File: src/rtl/gpio0_clkin_poller.sv
// Polls the two-bit clock-input PIO at a fixed rate, counts rising edges per channel
// over a gate window of polls, and exposes the results through a small CPU register slave.
module gpio0_clkin_poller #(
    parameter int POLL_DIV   = 50,
    parameter int GATE_POLLS = 1000,
    parameter int CNT_W      = 16
) (
    input  logic        clk,
    input  logic        reset,
    output logic [1:0]  pio_address,
    input  logic [1:0]  pio_readdata,
    input  logic [1:0]  s_address,
    input  logic        s_read,
    input  logic        s_write,
    input  logic [31:0] s_writedata,
    output logic [31:0] s_readdata,
    output logic        irq
);

    localparam int WAIT_W = $clog2(POLL_DIV);
    localparam int POLL_W = $clog2(GATE_POLLS + 1);
    localparam logic [WAIT_W-1:0] WAIT_LAST = WAIT_W'(POLL_DIV - 3);
    localparam logic [POLL_W-1:0] POLL_LAST = POLL_W'(GATE_POLLS - 1);
    localparam logic [CNT_W-1:0]  CNT_MAX   = '1;

    typedef enum logic [1:0] {
        S_IDLE,
        S_ISSUE,
        S_CAPTURE,
        S_WAIT
    } state_t;

    state_t             r_state;
    state_t             w_state_nxt;

    logic               r_enable;
    logic               r_irq_en;
    logic               r_done;
    logic [1:0]         r_sample;
    logic               r_first;
    logic [WAIT_W-1:0]  r_wait;
    logic [POLL_W-1:0]  r_poll;
    logic [CNT_W-1:0]   r_live0;
    logic [CNT_W-1:0]   r_live1;
    logic [CNT_W-1:0]   r_count0;
    logic [CNT_W-1:0]   r_count1;

    logic [1:0]         w_rise;
    logic               w_inc0;
    logic               w_inc1;
    logic [CNT_W-1:0]   w_live0_nxt;
    logic [CNT_W-1:0]   w_live1_nxt;
    logic               w_cap;
    logic               w_win_end;
    logic               w_ctrl_wr;
    logic               w_done_clr;
    logic [31:0]        w_cnt0_ext;
    logic [31:0]        w_cnt1_ext;
    logic [31:0]        w_rdata;
    logic               w_unused;

    assign w_unused = &{1'b0, s_writedata[31:2]};

    // ------------------------------------------------------------------
    // Poll sequencer
    // ------------------------------------------------------------------
    always_ff @(posedge clk or posedge reset) begin
        if (reset) r_state <= S_IDLE;
        else       r_state <= w_state_nxt;
    end

    always_comb begin
        w_state_nxt = r_state;
        pio_address = 2'd1;
        case (r_state)
            S_IDLE: begin
                if (r_enable) w_state_nxt = S_ISSUE;
            end
            S_ISSUE: begin
                pio_address = 2'd0;
                w_state_nxt = r_enable ? S_CAPTURE : S_IDLE;
            end
            S_CAPTURE: begin
                w_state_nxt = r_enable ? S_WAIT : S_IDLE;
            end
            S_WAIT: begin
                if (!r_enable)               w_state_nxt = S_IDLE;
                else if (r_wait == WAIT_LAST) w_state_nxt = S_ISSUE;
            end
            default: w_state_nxt = S_IDLE;
        endcase
    end

    // A capture seen with enable low is dropped: the FSM is leaving for IDLE.
    assign w_cap     = (r_state == S_CAPTURE) && r_enable;
    assign w_win_end = (r_poll == POLL_LAST);

    assign w_rise = pio_readdata & ~r_sample;
    assign w_inc0 = !r_first && w_rise[0] && (r_live0 != CNT_MAX);
    assign w_inc1 = !r_first && w_rise[1] && (r_live1 != CNT_MAX);
    assign w_live0_nxt = r_live0 + CNT_W'(w_inc0);
    assign w_live1_nxt = r_live1 + CNT_W'(w_inc1);

    always_ff @(posedge clk or posedge reset) begin
        if (reset) begin
            r_wait <= '0;
        end else if (r_state == S_WAIT) begin
            r_wait <= r_wait + WAIT_W'(1);
        end else begin
            r_wait <= '0;
        end
    end

    // ------------------------------------------------------------------
    // Sampling and edge counting
    // ------------------------------------------------------------------
    always_ff @(posedge clk or posedge reset) begin
        if (reset) begin
            r_sample <= '0;
            r_first  <= 1'b1;
            r_poll   <= '0;
            r_live0  <= '0;
            r_live1  <= '0;
            r_count0 <= '0;
            r_count1 <= '0;
        end else if (r_state == S_IDLE) begin
            r_first <= 1'b1;
            r_poll  <= '0;
            r_live0 <= '0;
            r_live1 <= '0;
        end else if (w_cap) begin
            r_sample <= pio_readdata;
            r_first  <= 1'b0;
            // prev sample survives the window boundary so no edge is lost
            if (w_win_end) begin
                r_count0 <= w_live0_nxt;
                r_count1 <= w_live1_nxt;
                r_live0  <= '0;
                r_live1  <= '0;
                r_poll   <= '0;
            end else begin
                r_live0 <= w_live0_nxt;
                r_live1 <= w_live1_nxt;
                r_poll  <= r_poll + POLL_W'(1);
            end
        end
    end

    // ------------------------------------------------------------------
    // CPU register slave
    // ------------------------------------------------------------------
    assign w_ctrl_wr  = s_write && (s_address == 2'd0);
    assign w_done_clr = s_write && (s_address == 2'd1) && s_writedata[0];

    always_ff @(posedge clk or posedge reset) begin
        if (reset) begin
            r_enable <= 1'b0;
            r_irq_en <= 1'b0;
        end else if (w_ctrl_wr) begin
            r_enable <= s_writedata[0];
            r_irq_en <= s_writedata[1];
        end
    end

    // Window completion beats a simultaneous clear.
    always_ff @(posedge clk or posedge reset) begin
        if (reset)                  r_done <= 1'b0;
        else if (w_cap && w_win_end) r_done <= 1'b1;
        else if (w_done_clr)         r_done <= 1'b0;
    end

    always_comb begin
        w_cnt0_ext = '0;
        w_cnt1_ext = '0;
        w_cnt0_ext[CNT_W-1:0] = r_count0;
        w_cnt1_ext[CNT_W-1:0] = r_count1;
    end

    always_comb begin
        w_rdata = '0;
        case (s_address)
            2'd0: w_rdata = {30'd0, r_irq_en, r_enable};
            2'd1: w_rdata = {28'd0, r_sample, 1'b0, r_done};
            2'd2: w_rdata = w_cnt0_ext;
            2'd3: w_rdata = w_cnt1_ext;
            default: w_rdata = '0;
        endcase
    end

    always_ff @(posedge clk or posedge reset) begin
        if (reset)       s_readdata <= '0;
        else if (s_read) s_readdata <= w_rdata;
    end

    assign irq = r_done && r_irq_en;

endmodule

File: config.mk
export PLATFORM = asap7
export DESIGN_NAME = gpio0_clkin_poller
export DESIGN_NICKNAME = d
export VERILOG_FILES = /design/src/rtl/gpio0_clkin_poller.sv
export SDC_FILE = /design/constraint.sdc
export NUM_CORES = 1
export LEC_CHECK = 0
export ABC_AREA = 1
export BUFFER_PORTS_ARGS = -buffer_cell BUFx2_ASAP7_75t_R
export CAP_MARGIN = 20
export CORE_ASPECT_RATIO = 0.8
export CORE_MARGIN = 1
export CORE_UTILIZATION = 45
export CORNER = BC
export CTS_CLUSTER_SIZE = 40
export DETAILED_ROUTE_END_ITERATION = 8
export GPL_TIMING_DRIVEN = 0
export PLACE_DENSITY_LB_ADDON = 0.12
export SLEW_MARGIN = 15
export SYNTH_ARGS = -nofsm -noshare
export SYNTH_HDL_FRONTEND = slang
export SYNTH_SLANG_ARGS = --single-unit
File: constraint.sdc
# times in ps, capacitances in fF
create_clock -name clk -period 480 [get_ports clk]
set_input_delay 96 -clock clk [delete_from_list [all_inputs] [get_ports clk]]
set_output_delay 96 -clock clk [all_outputs]
set_load 10 [all_outputs]
==> report_table.html, run 1 <==
<table>
<tr><th>Metric</th><th>Value</th></tr>
<tr><th colspan="2">Timing</th></tr>
<tr><td>Transition time at the pin with the least slew margin</td><td>86.72 ps</td></tr>
<tr><td>Number of max-slew violations in the final report</td><td>0</td></tr>
<tr><td>Final setup slack of the worst path</td><td>216.3 ps</td></tr>
<tr><td>Count of endpoints failing hold in the final timing report</td><td>0</td></tr>
<tr><td>Final critical-path required period</td><td>around 260 ps</td></tr>
<tr><td>Final worst path period share</td><td>54.94%</td></tr>
<tr><td>Final Setup Violations</td><td>0</td></tr>
<tr><td>Setup TNS</td><td>0 ps</td></tr>
<tr><td>Final worst clock skew</td><td>4.623 ps</td></tr>
<tr><td>Relative slew slack</td><td>72.90%</td></tr>
<tr><td>Max Freq</td><td>about 3.8 GHz</td></tr>
<tr><td>RSZ-0062 raised after global routing</td><td>no</td></tr>
<tr><th colspan="2">Die</th></tr>
<tr><td>Core outline area</td><td>about 180 sq um</td></tr>
<tr><td>Height of the chip</td><td>between 10 and 15 um</td></tr>
<tr><td>Top Ports</td><td>75</td></tr>
<tr><td>Die area</td><td>~250 sq um</td></tr>
<tr><td>Starting Density</td><td>46.33%</td></tr>
<tr><td>X dimension of the die</td><td>17.26 um</td></tr>
<tr><td>Total number of placement rows</td><td>44</td></tr>
<tr><th colspan="2">Clock tree</th></tr>
<tr><td>Worst-Skew Late Latency</td><td>52 ps</td></tr>
<tr><td>Clock-pin slew on the worst setup and hold paths</td><td>24 ps</td></tr>
<tr><td>Root buffer selected by CTS</td><td>BUFx4_ASAP7_75t_R</td></tr>
<tr><td>Total clock buffers created by CTS</td><td>9</td></tr>
<tr><td>Bufs on Longest Clock Path</td><td>2</td></tr>
<tr><td>Setup Fix Bufs, Post-CTS</td><td>0</td></tr>
<tr><td>Sinks on the clock net</td><td>approximately 100</td></tr>
<tr><td>H-tree lvl count</td><td>3</td></tr>
<tr><td>CTS Hold Buffers Added</td><td>0</td></tr>
<tr><td>Count of cells resized by post-cts repair</td><td>0</td></tr>
<tr><td>CTS tree</td><td>built</td></tr>
<tr><th colspan="2">Setup path</th></tr>
<tr><td>Cell depth of the worst flop-to-flop path</td><td>6</td></tr>
<tr><td>Highest fanout seen on the critical path</td><td>7</td></tr>
<tr><td>CP Data Required Time</td><td>between 300 and 400 ps</td></tr>
<tr><td>Stage delay of the slowest cell on the critical path</td><td>between 60 and 70 ps</td></tr>
<tr><td>Worst EP arrival</td><td>168 ps</td></tr>
<tr><td>CP endpoint kind</td><td>primary output</td></tr>
<tr><td>Worst-case register-to-register setup slack</td><td>237 ps</td></tr>
<tr><td>CP Cell Sequence</td><td>INVx1 -&gt; NAND2x1 -&gt; BUFx2</td></tr>
<tr><td>CP Depth</td><td>3</td></tr>
<tr><td>Cell with the largest stage delay on the worst path</td><td>DFFASRHQNx1_ASAP7_75t_R</td></tr>
<tr><td>Class of the most critical setup path</td><td>flop to primary output</td></tr>
<tr><td>Startpoint class of the critical path</td><td>flop</td></tr>
<tr><td>Crit path buffers/inverters</td><td>2</td></tr>
<tr><td>Largest delay share family, worst path</td><td>flip-flops</td></tr>
<tr><th colspan="2">Global routing</th></tr>
<tr><td>Global-route wire length before repair</td><td>2588 um</td></tr>
<tr><td>Pin count of the biggest net entering global routing</td><td>50</td></tr>
<tr><td>Number of global-route vias before repair</td><td>4974</td></tr>
<tr><td>All-Layer GR Usage</td><td>8.426%</td></tr>
<tr><td>Congestion Overflow GR</td><td>0</td></tr>
<tr><th colspan="2">Placed design</th></tr>
<tr><td>Number of port buffers</td><td>26</td></tr>
<tr><td>Cell Count Post-Placement</td><td>approximately 830</td></tr>
<tr><td>Weighted congestion reported at the end of routability-driven placement</td><td>0.5421</td></tr>
<tr><td>Final HPWL from detailed placement</td><td>1205 um</td></tr>
<tr><td>Pre-CTS WS</td><td>223.9 ps</td></tr>
<tr><td>Placed inst area</td><td>~94 sq um</td></tr>
<tr><th colspan="2">Layout</th></tr>
<tr><td>Commonest cells after routing, fill and taps aside</td><td>104 x DFFASRHQNx1_ASAP7_75t_R, 104 x TIEHIx1_ASAP7_75t_R, 102 x INVx1_ASAP7_75t_R</td></tr>
<tr><td>Diodes inserted</td><td>0</td></tr>
<tr><td>Final nets</td><td>792</td></tr>
<tr><td>Fill cell total of the finished layout</td><td>between 900 and 1000</td></tr>
<tr><td>Ratio of cells with drive above 1 in the final layout</td><td>18.76%</td></tr>
<tr><td>Number of standard cells in the layout, taps in and fillers out</td><td>845</td></tr>
<tr><td>Post-route standard cell area excluding fillers</td><td>95.97 sq um</td></tr>
<tr><td>Area overhead of the layout relative to synthesis</td><td>14.49%</td></tr>
<tr><th colspan="2">Yosys</th></tr>
<tr><td>Cells after synthesis</td><td>594</td></tr>
<tr><td>Number of warnings reported in the yosys synthesis log</td><td>1</td></tr>
<tr><td>Share of flip-flops with an asynchronous set or reset</td><td>100.0%</td></tr>
<tr><td>Number of distinct standard cells referenced by the synthesized netlist</td><td>34</td></tr>
<tr><td>Avg Inst Size Synth</td><td>around 0.14 sq um</td></tr>
<tr><td>Synth top area cells</td><td>DFFASRHQNx1_ASAP7_75t_R 47%, NOR2x1_ASAP7_75t_R 8.0%, INVx1_ASAP7_75t_R 5.4%, NAND2x1_ASAP7_75t_R 5.2%, OAI21x1_ASAP7_75t_R 3.9%</td></tr>
<tr><td>Yosys reg bits</td><td>around 100</td></tr>
<tr><td>Yosys top cell by area</td><td>DFFASRHQNx1_ASAP7_75t_R</td></tr>
<tr><td>Register area share after synthesis</td><td>a little under half</td></tr>
<tr><td>Netlist Area Pre-Place</td><td>83.82 sq um</td></tr>
<tr><td>Dominant synthesized flop cell</td><td>DFFASRHQNx1_ASAP7_75t_R</td></tr>
<tr><td>Top-area cell type share of the netlist area</td><td>between 40% and 50%</td></tr>
<tr><th colspan="2">Power</th></tr>
<tr><td>Max IR drop VDD</td><td>2.555 mV</td></tr>
<tr><td>PwrDens</td><td>between 6000 and 7000 mW/mm^2</td></tr>
<tr><td>LEAKAGE</td><td>between 0.04 and 0.05 uW</td></tr>
<tr><th colspan="2">Min path</th></tr>
<tr><td>Hold Path Cell Cnt</td><td>1</td></tr>
<tr><td>Min-Delay Path Class</td><td>flop to flop</td></tr>
<tr><th colspan="2">Route</th></tr>
<tr><td>Number of routed nets with antenna violations</td><td>0</td></tr>
<tr><td>Post-DR wirelength/cell</td><td>1.922 um</td></tr>
<tr><td>First DRT Iteration DRCs</td><td>72</td></tr>
<tr><td>Post-route DRC violation count</td><td>0</td></tr>
<tr><td>Average vias per placed instance</td><td>6.462</td></tr>
<tr><td>Routed vias</td><td>5460</td></tr>
<tr><td>DRT Pass-1 Iters</td><td>3</td></tr>
<tr><td>Overall routed net length</td><td>between 1500 and 2000 um</td></tr>
<tr><th colspan="2">Flow run</th></tr>
<tr><td>Max-cap violation count</td><td>0</td></tr>
<tr><th colspan="2">Run status</th></tr>
<tr><td>Result of the run</td><td>finished, final reports clean</td></tr>
</table>
-- final cells by class --
cell class | count | area (sq um) | area share [%]
multi-input cells | 347 | 36.90 | 38.45
inverters | 104 | 4.593 | 4.786
clock buffers | 10 | 0.9914 | 1.033
flip-flops and latches | 104 | 39.42 | 41.08
plain buffers | 37 | 2.843 | 2.963
clock inverters | 6 | 0.8165 | 0.8508
repair buffers | 28 | 2.537 | 2.644
well taps | 88 | 2.566 | 2.674
tie cells | 121 | 5.293 | 5.515
-- through the flow --
stage | total power (uW) | hold WS [ps] | utilization, %
2_1_floorplan | 386.9 | 36.89 | -
3_3_place_gp | 411.9 | 38.40 | 51.68
3_5_place_dp | 413.6 | 38.29 | 52.05
4_1_cts | 589.5 | 38.70 | 53.05
5_1_grt | 605.8 | 39.43 | 53.05
6_report | 586.0 | 38.80 | 53.05
-- report_power, final --
part	switching [uW]	total [uW]	internal [uW]
sequential	18.3	256	238
combinational	106	150	43.7
clock	122	180	58.3
-- cell usage after synthesis, types with 2 or more instances --
cell,n
NOR2x1_ASAP7_75t_R,77
NAND2x1_ASAP7_75t_R,50
AND2x2_ASAP7_75t_R,12
OA21x2_ASAP7_75t_R,11
BUFx2_ASAP7_75t_R,31
NAND3x1_ASAP7_75t_R,6
AND3x1_ASAP7_75t_R,18
DFFASRHQNx1_ASAP7_75t_R,104
AO22x1_ASAP7_75t_R,17
NOR3x1_ASAP7_75t_R,3
BUFx3_ASAP7_75t_R,5
AO32x1_ASAP7_75t_R,4
NOR2x2_ASAP7_75t_R,5
AO21x1_ASAP7_75t_R,35
OAI21x1_ASAP7_75t_R,28
AND5x1_ASAP7_75t_R,3
XNOR2x2_ASAP7_75t_R,5
AOI21x1_ASAP7_75t_R,24
XOR2x2_ASAP7_75t_R,15
NAND2x2_ASAP7_75t_R,2
OAI22x1_ASAP7_75t_R,11
OR2x2_ASAP7_75t_R,6
AOI22x1_ASAP7_75t_R,9
INVx1_ASAP7_75t_R,103
-- registers in the layout, summed over array words and instances, names as in the netlist, 2 cells and up --
name,flops
r_count1,16
r_count0,16
r_live1,16
s_readdata,16
r_sample,2
r_state,2
r_wait,6
r_poll,10
r_live0,16
-- worst register-to-register path, stage by stage, from the launching register on --
cell	delay (ps)
DFFASRHQNx1_ASAP7_75t_R	61
INVx1_ASAP7_75t_R	19
AO21x1_ASAP7_75t_R	32
INVx1_ASAP7_75t_R	30
BUFx3_ASAP7_75t_R	30
BUFx2_ASAP7_75t_R	37
OAI22x1_ASAP7_75t_R	22
-- routing by layer --
metal	track usage, %	wire (um)	vias up
M1	-	-	2063
M2	21.01	700	3082
M3	16.13	750	294
M4	2.439	151	21
M5	1.648	21	0
M6	0	0	0
M7	0	0	-
-- cell families (layout without fill, tap and decap cells) --
logic type,after synthesis,after routing,share of synthesized area (%)
other,2,121,0.1044
flip-flops,104,104,47.03
AND/OR/NAND/NOR,186,186,20.94
buffers and inverters,141,185,8.836
AO/OA/AOI/OAI,140,140,19.05
XOR/XNOR,21,21,4.035
-- path summary, 6_finish.rpt --
path	endpoint	startpoint
max	pio_address[0]	r_state[0]
max reg2reg	r_live0[5]	r_state[1]
min in group asynchronous	r_enable	reset
max in group asynchronous	r_first	reset
min reg2reg	r_count1[12]	r_count1[12]
min	r_count1[12]	r_count1[12]
Power figures use the tool's default switching activity.
==> inputs of run 2 (changes only) <==
==> constraint.sdc (replaced) <==
# times in ps, capacitances in fF
create_clock -name clk -period 259 [get_ports clk]
set_input_delay 51.8 -clock clk [delete_from_list [all_inputs] [get_ports clk]]
set_output_delay 51.8 -clock clk [all_outputs]
set_load 10 [all_outputs]
==> run 2 against run 1 <==
Compared with the run above:
- non-clock buffer count up 1
- utilization up 0.11 points
- largest power group unchanged
- cell count up 0.12%
- global-route usage down 0.073 points
==> report_table.html, run 2 (synthesized netlist as in run 1, its figures left out) <==
<table>
<tr><th>Metric</th><th>Value</th></tr>
<tr><th colspan="2">Run status</th></tr>
<tr><td>Result of the run</td><td>finished, final reports clean</td></tr>
<tr><th colspan="2">Setup path</th></tr>
<tr><td>Startpoint class of the critical path</td><td>flop</td></tr>
<tr><td>Highest fanout seen on the critical path</td><td>10 (+3)</td></tr>
<tr><td>CP Data Required Time</td><td>296 ps (-88 ps)</td></tr>
<tr><td>CP endpoint kind</td><td>flop</td></tr>
<tr><td>Most numerous cell on the critical path</td><td>INVx1_ASAP7_75t_R</td></tr>
<tr><td>Stage delay of the slowest cell on the critical path</td><td>61 ps (about the same)</td></tr>
<tr><td>Class of the most critical setup path</td><td>flop to flop</td></tr>
<tr><td>CP Cell Sequence</td><td>INVx1 -&gt; AO21x1 -&gt; INVx1 -&gt; BUFx3 -&gt; BUFx2 -&gt; OAI22x1</td></tr>
<tr><td>Cell with the largest stage delay on the worst path</td><td>DFFASRHQNx1_ASAP7_75t_R</td></tr>
<tr><td>Worst EP arrival</td><td>284 ps (+117 ps)</td></tr>
<tr><td>Cell depth of the worst flop-to-flop path</td><td>6 (unchanged)</td></tr>
<tr><th colspan="2">Timing</th></tr>
<tr><td>RSZ-0062 raised after global routing</td><td>no</td></tr>
<tr><td>Final Setup Violations</td><td>0 (unchanged)</td></tr>
<tr><td>Max Freq</td><td>4.045 GHz</td></tr>
<tr><td>Final hold slack</td><td>10.98 ps (-27.82 ps)</td></tr>
<tr><td>Final critical-path required period</td><td>247.2 ps</td></tr>
<tr><td>Setup TNS</td><td>0 ps (unchanged)</td></tr>
<tr><td>Count of endpoints failing hold in the final timing report</td><td>0 (unchanged)</td></tr>
<tr><td>Final worst clock skew</td><td>3.886 ps (-0.7373 ps)</td></tr>
<tr><td>Final worst path period share</td><td>a little over nine tenths</td></tr>
<tr><td>Transition time at the pin with the least slew margin</td><td>100.5 ps (+13.83 ps)</td></tr>
<tr><td>Relative slew slack</td><td>68.58% (-4.3 points)</td></tr>
<tr><td>Number of max-slew violations in the final report</td><td>0 (unchanged)</td></tr>
<tr><th colspan="2">Die</th></tr>
<tr><td>X dimension of the die</td><td>17.26 um (unchanged)</td></tr>
<tr><td>Starting Density</td><td>46.33% (unchanged)</td></tr>
<tr><td>Die area</td><td>245.2 sq um (unchanged)</td></tr>
<tr><td>Total number of placement rows</td><td>44 (unchanged)</td></tr>
<tr><td>Height of the chip</td><td>14.21 um (unchanged)</td></tr>
<tr><td>Core outline area</td><td>180.9 sq um (unchanged)</td></tr>
<tr><td>Top Ports</td><td>75 (unchanged)</td></tr>
<tr><th colspan="2">Clock tree</th></tr>
<tr><td>CTS Hold Buffers Added</td><td>1 (+1)</td></tr>
<tr><td>CTS tree</td><td>built</td></tr>
<tr><td>Worst-Skew Late Latency</td><td>51 ps (about the same)</td></tr>
<tr><td>Setup Fix Bufs, Post-CTS</td><td>0 (unchanged)</td></tr>
<tr><td>Total clock buffers created by CTS</td><td>9 (unchanged)</td></tr>
<tr><td>Bufs on Longest Clock Path</td><td>2 (unchanged)</td></tr>
<tr><td>Root buffer selected by CTS</td><td>BUFx4_ASAP7_75t_R</td></tr>
<tr><td>Count of cells resized by post-cts repair</td><td>0 (unchanged)</td></tr>
<tr><td>Sinks on the clock net</td><td>104 (unchanged)</td></tr>
<tr><td>Clock-pin slew on the worst setup and hold paths</td><td>23 ps (about the same)</td></tr>
<tr><td>H-tree lvl count</td><td>3 (unchanged)</td></tr>
<tr><th colspan="2">Placed design</th></tr>
<tr><td>Number of port buffers</td><td>26 (unchanged)</td></tr>
<tr><td>Final HPWL from detailed placement</td><td>1188 um (-1.4%)</td></tr>
<tr><td>Placed inst area</td><td>94.16 sq um (unchanged)</td></tr>
<tr><td>Weighted congestion reported at the end of routability-driven placement</td><td>0.5395 (-0.48%)</td></tr>
<tr><th colspan="2">Layout</th></tr>
<tr><td>Post-route standard cell area excluding fillers</td><td>96.17 sq um (+0.21%)</td></tr>
<tr><td>Final core area utilization</td><td>53.16% (+0.11 points)</td></tr>
<tr><td>Diodes inserted</td><td>0 (unchanged)</td></tr>
<tr><td>Final nets</td><td>793 (+0.13%)</td></tr>
<tr><td>Ratio of cells with drive above 1 in the final layout</td><td>18.87% (+0.11 points)</td></tr>
<tr><td>Commonest cells after routing, fill and taps aside</td><td>104 x DFFASRHQNx1_ASAP7_75t_R, 104 x TIEHIx1_ASAP7_75t_R, 102 x INVx1_ASAP7_75t_R</td></tr>
<tr><td>Area overhead of the layout relative to synthesis</td><td>14.73%</td></tr>
<tr><th colspan="2">Power</th></tr>
<tr><td>Clock network fraction of design power</td><td>31.8% (+1.1 points)</td></tr>
<tr><td>Flop pwr share</td><td>43.0% (-0.7 points)</td></tr>
<tr><td>LEAKAGE</td><td>0.04432 uW (+0.42%)</td></tr>
<tr><td>Max IR drop VDD</td><td>4.226 mV (+65%)</td></tr>
<tr><td>Switching power summed over all nets</td><td>449.3 uW (+83%)</td></tr>
<tr><td>Combinational share of power</td><td>25.2% (-0.4 points)</td></tr>
<tr><td>PwrDens</td><td>11490 mW/mm^2 (+88%)</td></tr>
<tr><td>Fraction of power spent switching nets</td><td>40.68% (-1.3 points)</td></tr>
<tr><td>Final Power</td><td>1105 uW (+89%)</td></tr>
<tr><td>Internal Power</td><td>655.2 uW (+93%)</td></tr>
<tr><th colspan="2">Route</th></tr>
<tr><td>Post-route DRC violation count</td><td>0 (unchanged)</td></tr>
<tr><td>Wire length on M3</td><td>729 um (-2.8%)</td></tr>
<tr><td>Overall routed net length</td><td>1614 um (-0.62%)</td></tr>
<tr><td>First DRT Iteration DRCs</td><td>80 (+11%)</td></tr>
<tr><td>Post-DR wirelength/cell</td><td>1.908 um (-0.73%)</td></tr>
<tr><td>Average vias per placed instance</td><td>6.447 (-0.23%)</td></tr>
<tr><td>DRT Pass-1 Iters</td><td>3 (unchanged)</td></tr>
<tr><td>M2 wire length</td><td>730 um (+4.3%)</td></tr>
<tr><td>M4 routed wirelength</td><td>131 um (-13%)</td></tr>
<tr><td>Number of routed nets with antenna violations</td><td>0 (unchanged)</td></tr>
<tr><td>Routed vias</td><td>5454 (-0.11%)</td></tr>
<tr><th colspan="2">Global routing</th></tr>
<tr><td>Number of global-route vias before repair</td><td>4860 (-2.3%)</td></tr>
<tr><td>Global-route wire length before repair</td><td>2555 um (-1.3%)</td></tr>
<tr><td>Pin count of the biggest net entering global routing</td><td>51 (+2.0%)</td></tr>
<tr><td>Congestion Overflow GR</td><td>0 (unchanged)</td></tr>
<tr><td>All-Layer GR Usage</td><td>8.353% (-0.073 points)</td></tr>
<tr><th colspan="2">Flow run</th></tr>
<tr><td>Max-cap violation count</td><td>0 (unchanged)</td></tr>
<tr><th colspan="2">Min path</th></tr>
<tr><td>Hold Path Cell Cnt</td><td>2 (+1)</td></tr>
<tr><td>Min-Delay Path Class</td><td>input pin to flop</td></tr>
</table>
run 2: worst max-delay path: cells and delay by family (launching register included):
family | cells | cell delay, ps
AO/OA/AOI/OAI | 2 | 51
buffers and inverters | 4 | 114
flip-flops | 1 | 61
run 2: path summary, 6_finish.rpt:
kind                                     start     endpoint  slack, ps
worst max-delay path                r_state[1]   r_live1[6]         12
min in group asynchronous                reset     r_irq_en         13
max in group asynchronous                reset      r_first        169
worst min register to register     r_count1[7]  r_count1[7]         39
worst max register to register      r_state[1]   r_live1[6]         12
worst min-delay path            s_writedata[1]     r_irq_en         11
run 2: final cells by class:
class / count / area (sq um)
repair buffers: 29 / 2.610
plain buffers: 37 / 2.843
inverters: 104 / 4.593
tie cells: 121 / 5.293
clock inverters: 4 / 0.6415
flip-flops and latches: 104 / 39.42
multi-input cells: 347 / 36.90
clock buffers: 12 / 1.298
fillers: 976 / 84.74
well taps: 88 / 2.566
run 2: through the flow:
stage	setup slack, ps	instances
2_1_floorplan	43.89	713
3_3_place_gp	9.905	827
3_5_place_dp	19.46	829
4_1_cts	15.22	846
5_1_grt	5.815	846
6_report	11.77	846
run 2: power by group through the flow:
stage	Combinational (uW)	Clock, uW	Sequential (uW)
finish	279	351	475
global route	292	373	477
CTS	279	357	474
detailed placement	279	0	488
global placement	273	0	489
floorplan	234	0	482
run 2: per-layer routing:
layer | global-route usage, % | part of all wire (%) | vias to the layer above
M1 | - | - | 2065
M2 | 21.52 | 45 | 3111
M3 | 15.46 | 45 | 261
M4 | 2.281 | 8.1 | 17
M5 | 1.716 | 1.4 | 0
M6 | 0 | 0 | 0
M7 | 0 | 0 | -
==> inputs of run 3 (changes only) <==
--- a/config.mk
+++ b/config.mk
@@ -7,15 +7,14 @@
 export LEC_CHECK = 0
 export ABC_AREA = 1
 export BUFFER_PORTS_ARGS = -buffer_cell BUFx2_ASAP7_75t_R
-export CAP_MARGIN = 20
+export CAP_MARGIN = 40
 export CORE_ASPECT_RATIO = 0.8
 export CORE_MARGIN = 1
 export CORE_UTILIZATION = 45
 export CORNER = BC
-export CTS_CLUSTER_SIZE = 40
 export DETAILED_ROUTE_END_ITERATION = 8
 export GPL_TIMING_DRIVEN = 0
-export PLACE_DENSITY_LB_ADDON = 0.12
+export PLACE_DENSITY = 0.64
 export SLEW_MARGIN = 15
 export SYNTH_ARGS = -nofsm -noshare
 export SYNTH_HDL_FRONTEND = slang
==> run 3 against run 2 <==
Compared with the run above:
- utilization increased by 0.056 points
- flip-flop and latch count did not move
- clock skew rose by 0.91 ps
- global-route usage shrank 0.33 points
- critical path depth grew 4
- maximum frequency is 4.3% higher
- register-to-register slack better by 10 ps
- hold slack barely moved
- combinational power about the same
- routed wire length is 4.9% lower
- critical path type unchanged
- largest power group unchanged
==> report_table.html, run 3 (synthesized netlist as in run 1, its figures left out) <==
<table>
<tr><th>Metric</th><th>Value</th></tr>
<tr><th colspan="2">Placed design</th></tr>
<tr><td>Cell Count Post-Placement</td><td>829 (unchanged)</td></tr>
<tr><td>Final HPWL from detailed placement</td><td>1177 um (-0.93%)</td></tr>
<tr><td>Number of port buffers</td><td>26 (unchanged)</td></tr>
<tr><td>Weighted congestion reported at the end of routability-driven placement</td><td>0.5484 (+1.6%)</td></tr>
<tr><th colspan="2">Route</th></tr>
<tr><td>Average vias per placed instance</td><td>6.287 (-2.5%)</td></tr>
<tr><td>Routed vias</td><td>5319 (-2.5%)</td></tr>
<tr><td>Overall routed net length</td><td>1535 um (-4.9%)</td></tr>
<tr><td>Post-DR wirelength/cell</td><td>1.814 um (-4.9%)</td></tr>
<tr><td>M4 routed wirelength</td><td>125 um (-4.6%)</td></tr>
<tr><td>DRT Pass-1 Iters</td><td>3 (unchanged)</td></tr>
<tr><td>Post-route DRC violation count</td><td>0 (unchanged)</td></tr>
<tr><td>Number of routed nets with antenna violations</td><td>0 (unchanged)</td></tr>
<tr><td>Wire length on M3</td><td>741 um (+1.6%)</td></tr>
<tr><td>M2 wire length</td><td>640 um (-12%)</td></tr>
<tr><td>First DRT Iteration DRCs</td><td>93 (+16%)</td></tr>
<tr><th colspan="2">Power</th></tr>
<tr><td>PwrDens</td><td>11620 mW/mm^2 (+1.2%)</td></tr>
<tr><td>LEAKAGE</td><td>0.04448 uW (+0.38%)</td></tr>
<tr><td>Max IR drop VDD</td><td>3.964 mV (-6.2%)</td></tr>
<tr><th colspan="2">Global routing</th></tr>
<tr><td>Grt M3 use</td><td>15.94% (+0.48 points)</td></tr>
<tr><td>Global-route wire length before repair</td><td>2508 um (-1.8%)</td></tr>
<tr><td>All-Layer GR Usage</td><td>8.020% (-0.33 points)</td></tr>
<tr><td>Congestion Overflow GR</td><td>0 (unchanged)</td></tr>
<tr><td>Most Used Layer, Global Route</td><td>M2</td></tr>
<tr><td>Number of global-route vias before repair</td><td>5021 (+3.3%)</td></tr>
<tr><td>Routing usage on M4</td><td>2.265% (-0.016 points)</td></tr>
<tr><td>GR M2 Demand/Resource</td><td>19.21% (-2.3 points)</td></tr>
<tr><td>Pin count of the biggest net entering global routing</td><td>52 (+2.0%)</td></tr>
<tr><th colspan="2">Layout</th></tr>
<tr><td>Reg area</td><td>39.42 sq um (unchanged)</td></tr>
<tr><td>Area overhead of the layout relative to synthesis</td><td>14.86%</td></tr>
<tr><td>Area used by multi-input combinational logic</td><td>36.90 sq um (unchanged)</td></tr>
<tr><td>Ratio of cells with drive above 1 in the final layout</td><td>18.87% (unchanged)</td></tr>
<tr><td>Final nets</td><td>793 (unchanged)</td></tr>
<tr><td>Commonest cells after routing, fill and taps aside</td><td>104 x DFFASRHQNx1_ASAP7_75t_R, 104 x TIEHIx1_ASAP7_75t_R, 102 x INVx1_ASAP7_75t_R</td></tr>
<tr><td>Fill cell total of the finished layout</td><td>989 (+1.3%)</td></tr>
<tr><td>Diodes inserted</td><td>0 (unchanged)</td></tr>
<tr><td>Number of standard cells in the layout, taps in and fillers out</td><td>846 (unchanged)</td></tr>
<tr><th colspan="2">Setup path</th></tr>
<tr><td>Class of the most critical setup path</td><td>flop to flop</td></tr>
<tr><td>CP endpoint kind</td><td>flop</td></tr>
<tr><td>Worst EP arrival</td><td>274 ps (-10 ps)</td></tr>
<tr><td>Highest fanout seen on the critical path</td><td>4 (-6)</td></tr>
<tr><td>CP Data Required Time</td><td>296 ps (about the same)</td></tr>
<tr><td>Startpoint class of the critical path</td><td>flop</td></tr>
<tr><th colspan="2">Timing</th></tr>
<tr><td>Final critical-path required period</td><td>237.1 ps (-10.12 ps)</td></tr>
<tr><td>Max Freq</td><td>4.217 GHz (+4.3%)</td></tr>
<tr><td>RSZ-0062 raised after global routing</td><td>no</td></tr>
<tr><td>Final Setup Violations</td><td>0 (unchanged)</td></tr>
<tr><td>Transition time at the pin with the least slew margin</td><td>81.96 ps (-18.58 ps)</td></tr>
<tr><td>Final worst clock skew</td><td>4.794 ps (+0.9082 ps)</td></tr>
<tr><td>Count of endpoints failing hold in the final timing report</td><td>0 (unchanged)</td></tr>
<tr><td>Relative slew slack</td><td>74.39% (+5.8 points)</td></tr>
<tr><td>Setup TNS</td><td>0 ps (unchanged)</td></tr>
<tr><td>Final worst path period share</td><td>91.55% (-3.9 points)</td></tr>
<tr><td>Number of max-slew violations in the final report</td><td>0 (unchanged)</td></tr>
<tr><th colspan="2">Clock tree</th></tr>
<tr><td>Total clock buffers created by CTS</td><td>9 (unchanged)</td></tr>
<tr><td>Sinks on the clock net</td><td>104 (unchanged)</td></tr>
<tr><td>Root buffer selected by CTS</td><td>BUFx4_ASAP7_75t_R</td></tr>
<tr><td>Setup Fix Bufs, Post-CTS</td><td>0 (unchanged)</td></tr>
<tr><td>Clock-pin slew on the worst setup and hold paths</td><td>24 ps (about the same)</td></tr>
<tr><td>CTS Hold Buffers Added</td><td>1 (unchanged)</td></tr>
<tr><td>H-tree lvl count</td><td>3 (unchanged)</td></tr>
<tr><td>Worst-Skew Late Latency</td><td>52 ps (about the same)</td></tr>
<tr><td>Count of cells resized by post-cts repair</td><td>0 (unchanged)</td></tr>
<tr><td>Bufs on Longest Clock Path</td><td>2 (unchanged)</td></tr>
<tr><td>CTS tree</td><td>built</td></tr>
<tr><th colspan="2">Die</th></tr>
<tr><td>Total number of placement rows</td><td>44 (unchanged)</td></tr>
<tr><td>Core outline area</td><td>180.9 sq um (unchanged)</td></tr>
<tr><td>Height of the chip</td><td>14.21 um (unchanged)</td></tr>
<tr><td>Die area</td><td>245.2 sq um (unchanged)</td></tr>
<tr><td>Top Ports</td><td>75 (unchanged)</td></tr>
<tr><td>Starting Density</td><td>46.33% (unchanged)</td></tr>
<tr><td>X dimension of the die</td><td>17.26 um (unchanged)</td></tr>
<tr><th colspan="2">Min path</th></tr>
<tr><td>Min-Delay Path Class</td><td>input pin to flop</td></tr>
<tr><th colspan="2">Run status</th></tr>
<tr><td>Result of the run</td><td>finished, final reports clean</td></tr>
<tr><th colspan="2">Flow run</th></tr>
<tr><td>Max-cap violation count</td><td>0 (unchanged)</td></tr>
</table>
## run 3: cell types whose count changed in the layout (fill, tap and decap cells not counted), sizes merged
| cell | delta |
|---|---|
| INV | +1 |
| BUF | -1 |
## run 3: worst max-delay path, stage by stage, from the launching register on
cell                     delay [ps]
DFFASRHQNx1_ASAP7_75t_R          58
NOR2x1_ASAP7_75t_R               22
NAND2x1_ASAP7_75t_R              20
NOR2x2_ASAP7_75t_R               15
AOI21x1_ASAP7_75t_R              20
NAND2x2_ASAP7_75t_R              18
NOR2x1_ASAP7_75t_R               18
NAND2x1_ASAP7_75t_R              13
OAI21x1_ASAP7_75t_R              11
NAND2x1_ASAP7_75t_R              13
AOI21x1_ASAP7_75t_R              11
## run 3: path summary, 6_finish.rpt
check,startpoint,end,slack (ps),cells after the start
setup / recovery,r_live1[6],r_count1[11],22,10
max in group asynchronous,reset,r_first,165,4
setup reg to reg,r_live1[6],r_count1[11],22,10
hold reg to reg,r_count1[7],r_count1[7],39,1
min in group asynchronous,reset,r_enable,13,3
hold / removal,s_writedata[1],r_irq_en,11,2
## run 3: through the flow
step / instance area [sq um] / util (%) / power (uW) / worst slack, ps / hold slack (ps)
global placement: 93.50 / 51.68 / 760.0 / 15.85 / 38.49
detailed placement: 94.16 / 52.05 / 764.6 / 23.79 / 38.81
global route: 96.27 / 53.22 / 1158 / 9.497 / 7.675
floorplan: 89.04 / - / 715.6 / 43.89 / 36.89
finish: 96.27 / 53.22 / 1118 / 21.89 / 10.99
CTS: 96.27 / 53.22 / 1126 / 20.84 / 8.887
## run 3: cell type report
type	instances	area share (%)
Inverter	104	4.771
Tie cell	121	5.498
Clock buffer	11	1.378
Timing Repair Buffer	29	2.711
Buffer	37	2.953
Tap cell	88	2.665
Sequential cell	104	40.95
Multi-Input combinational cell	347	38.33
Clock inverter	5	0.7421
## run 3: power breakdown
part / total [uW] / internal, uW / switching [uW]
combinational: 277 / 81.1 / 195
sequential: 474 / 441 / 33.7
clock: 368 / 145 / 223
## run 3: per-layer routing
| metal | up-vias | part of all wire, % |
|---|---|---|
| M1 | 2066 | - |
| M2 | 3000 | 42 |
| M3 | 226 | 48 |
| M4 | 27 | 8.1 |
| M5 | 0 | 1.7 |
| M6 | 0 | 0 |
| M7 | - | 0 |
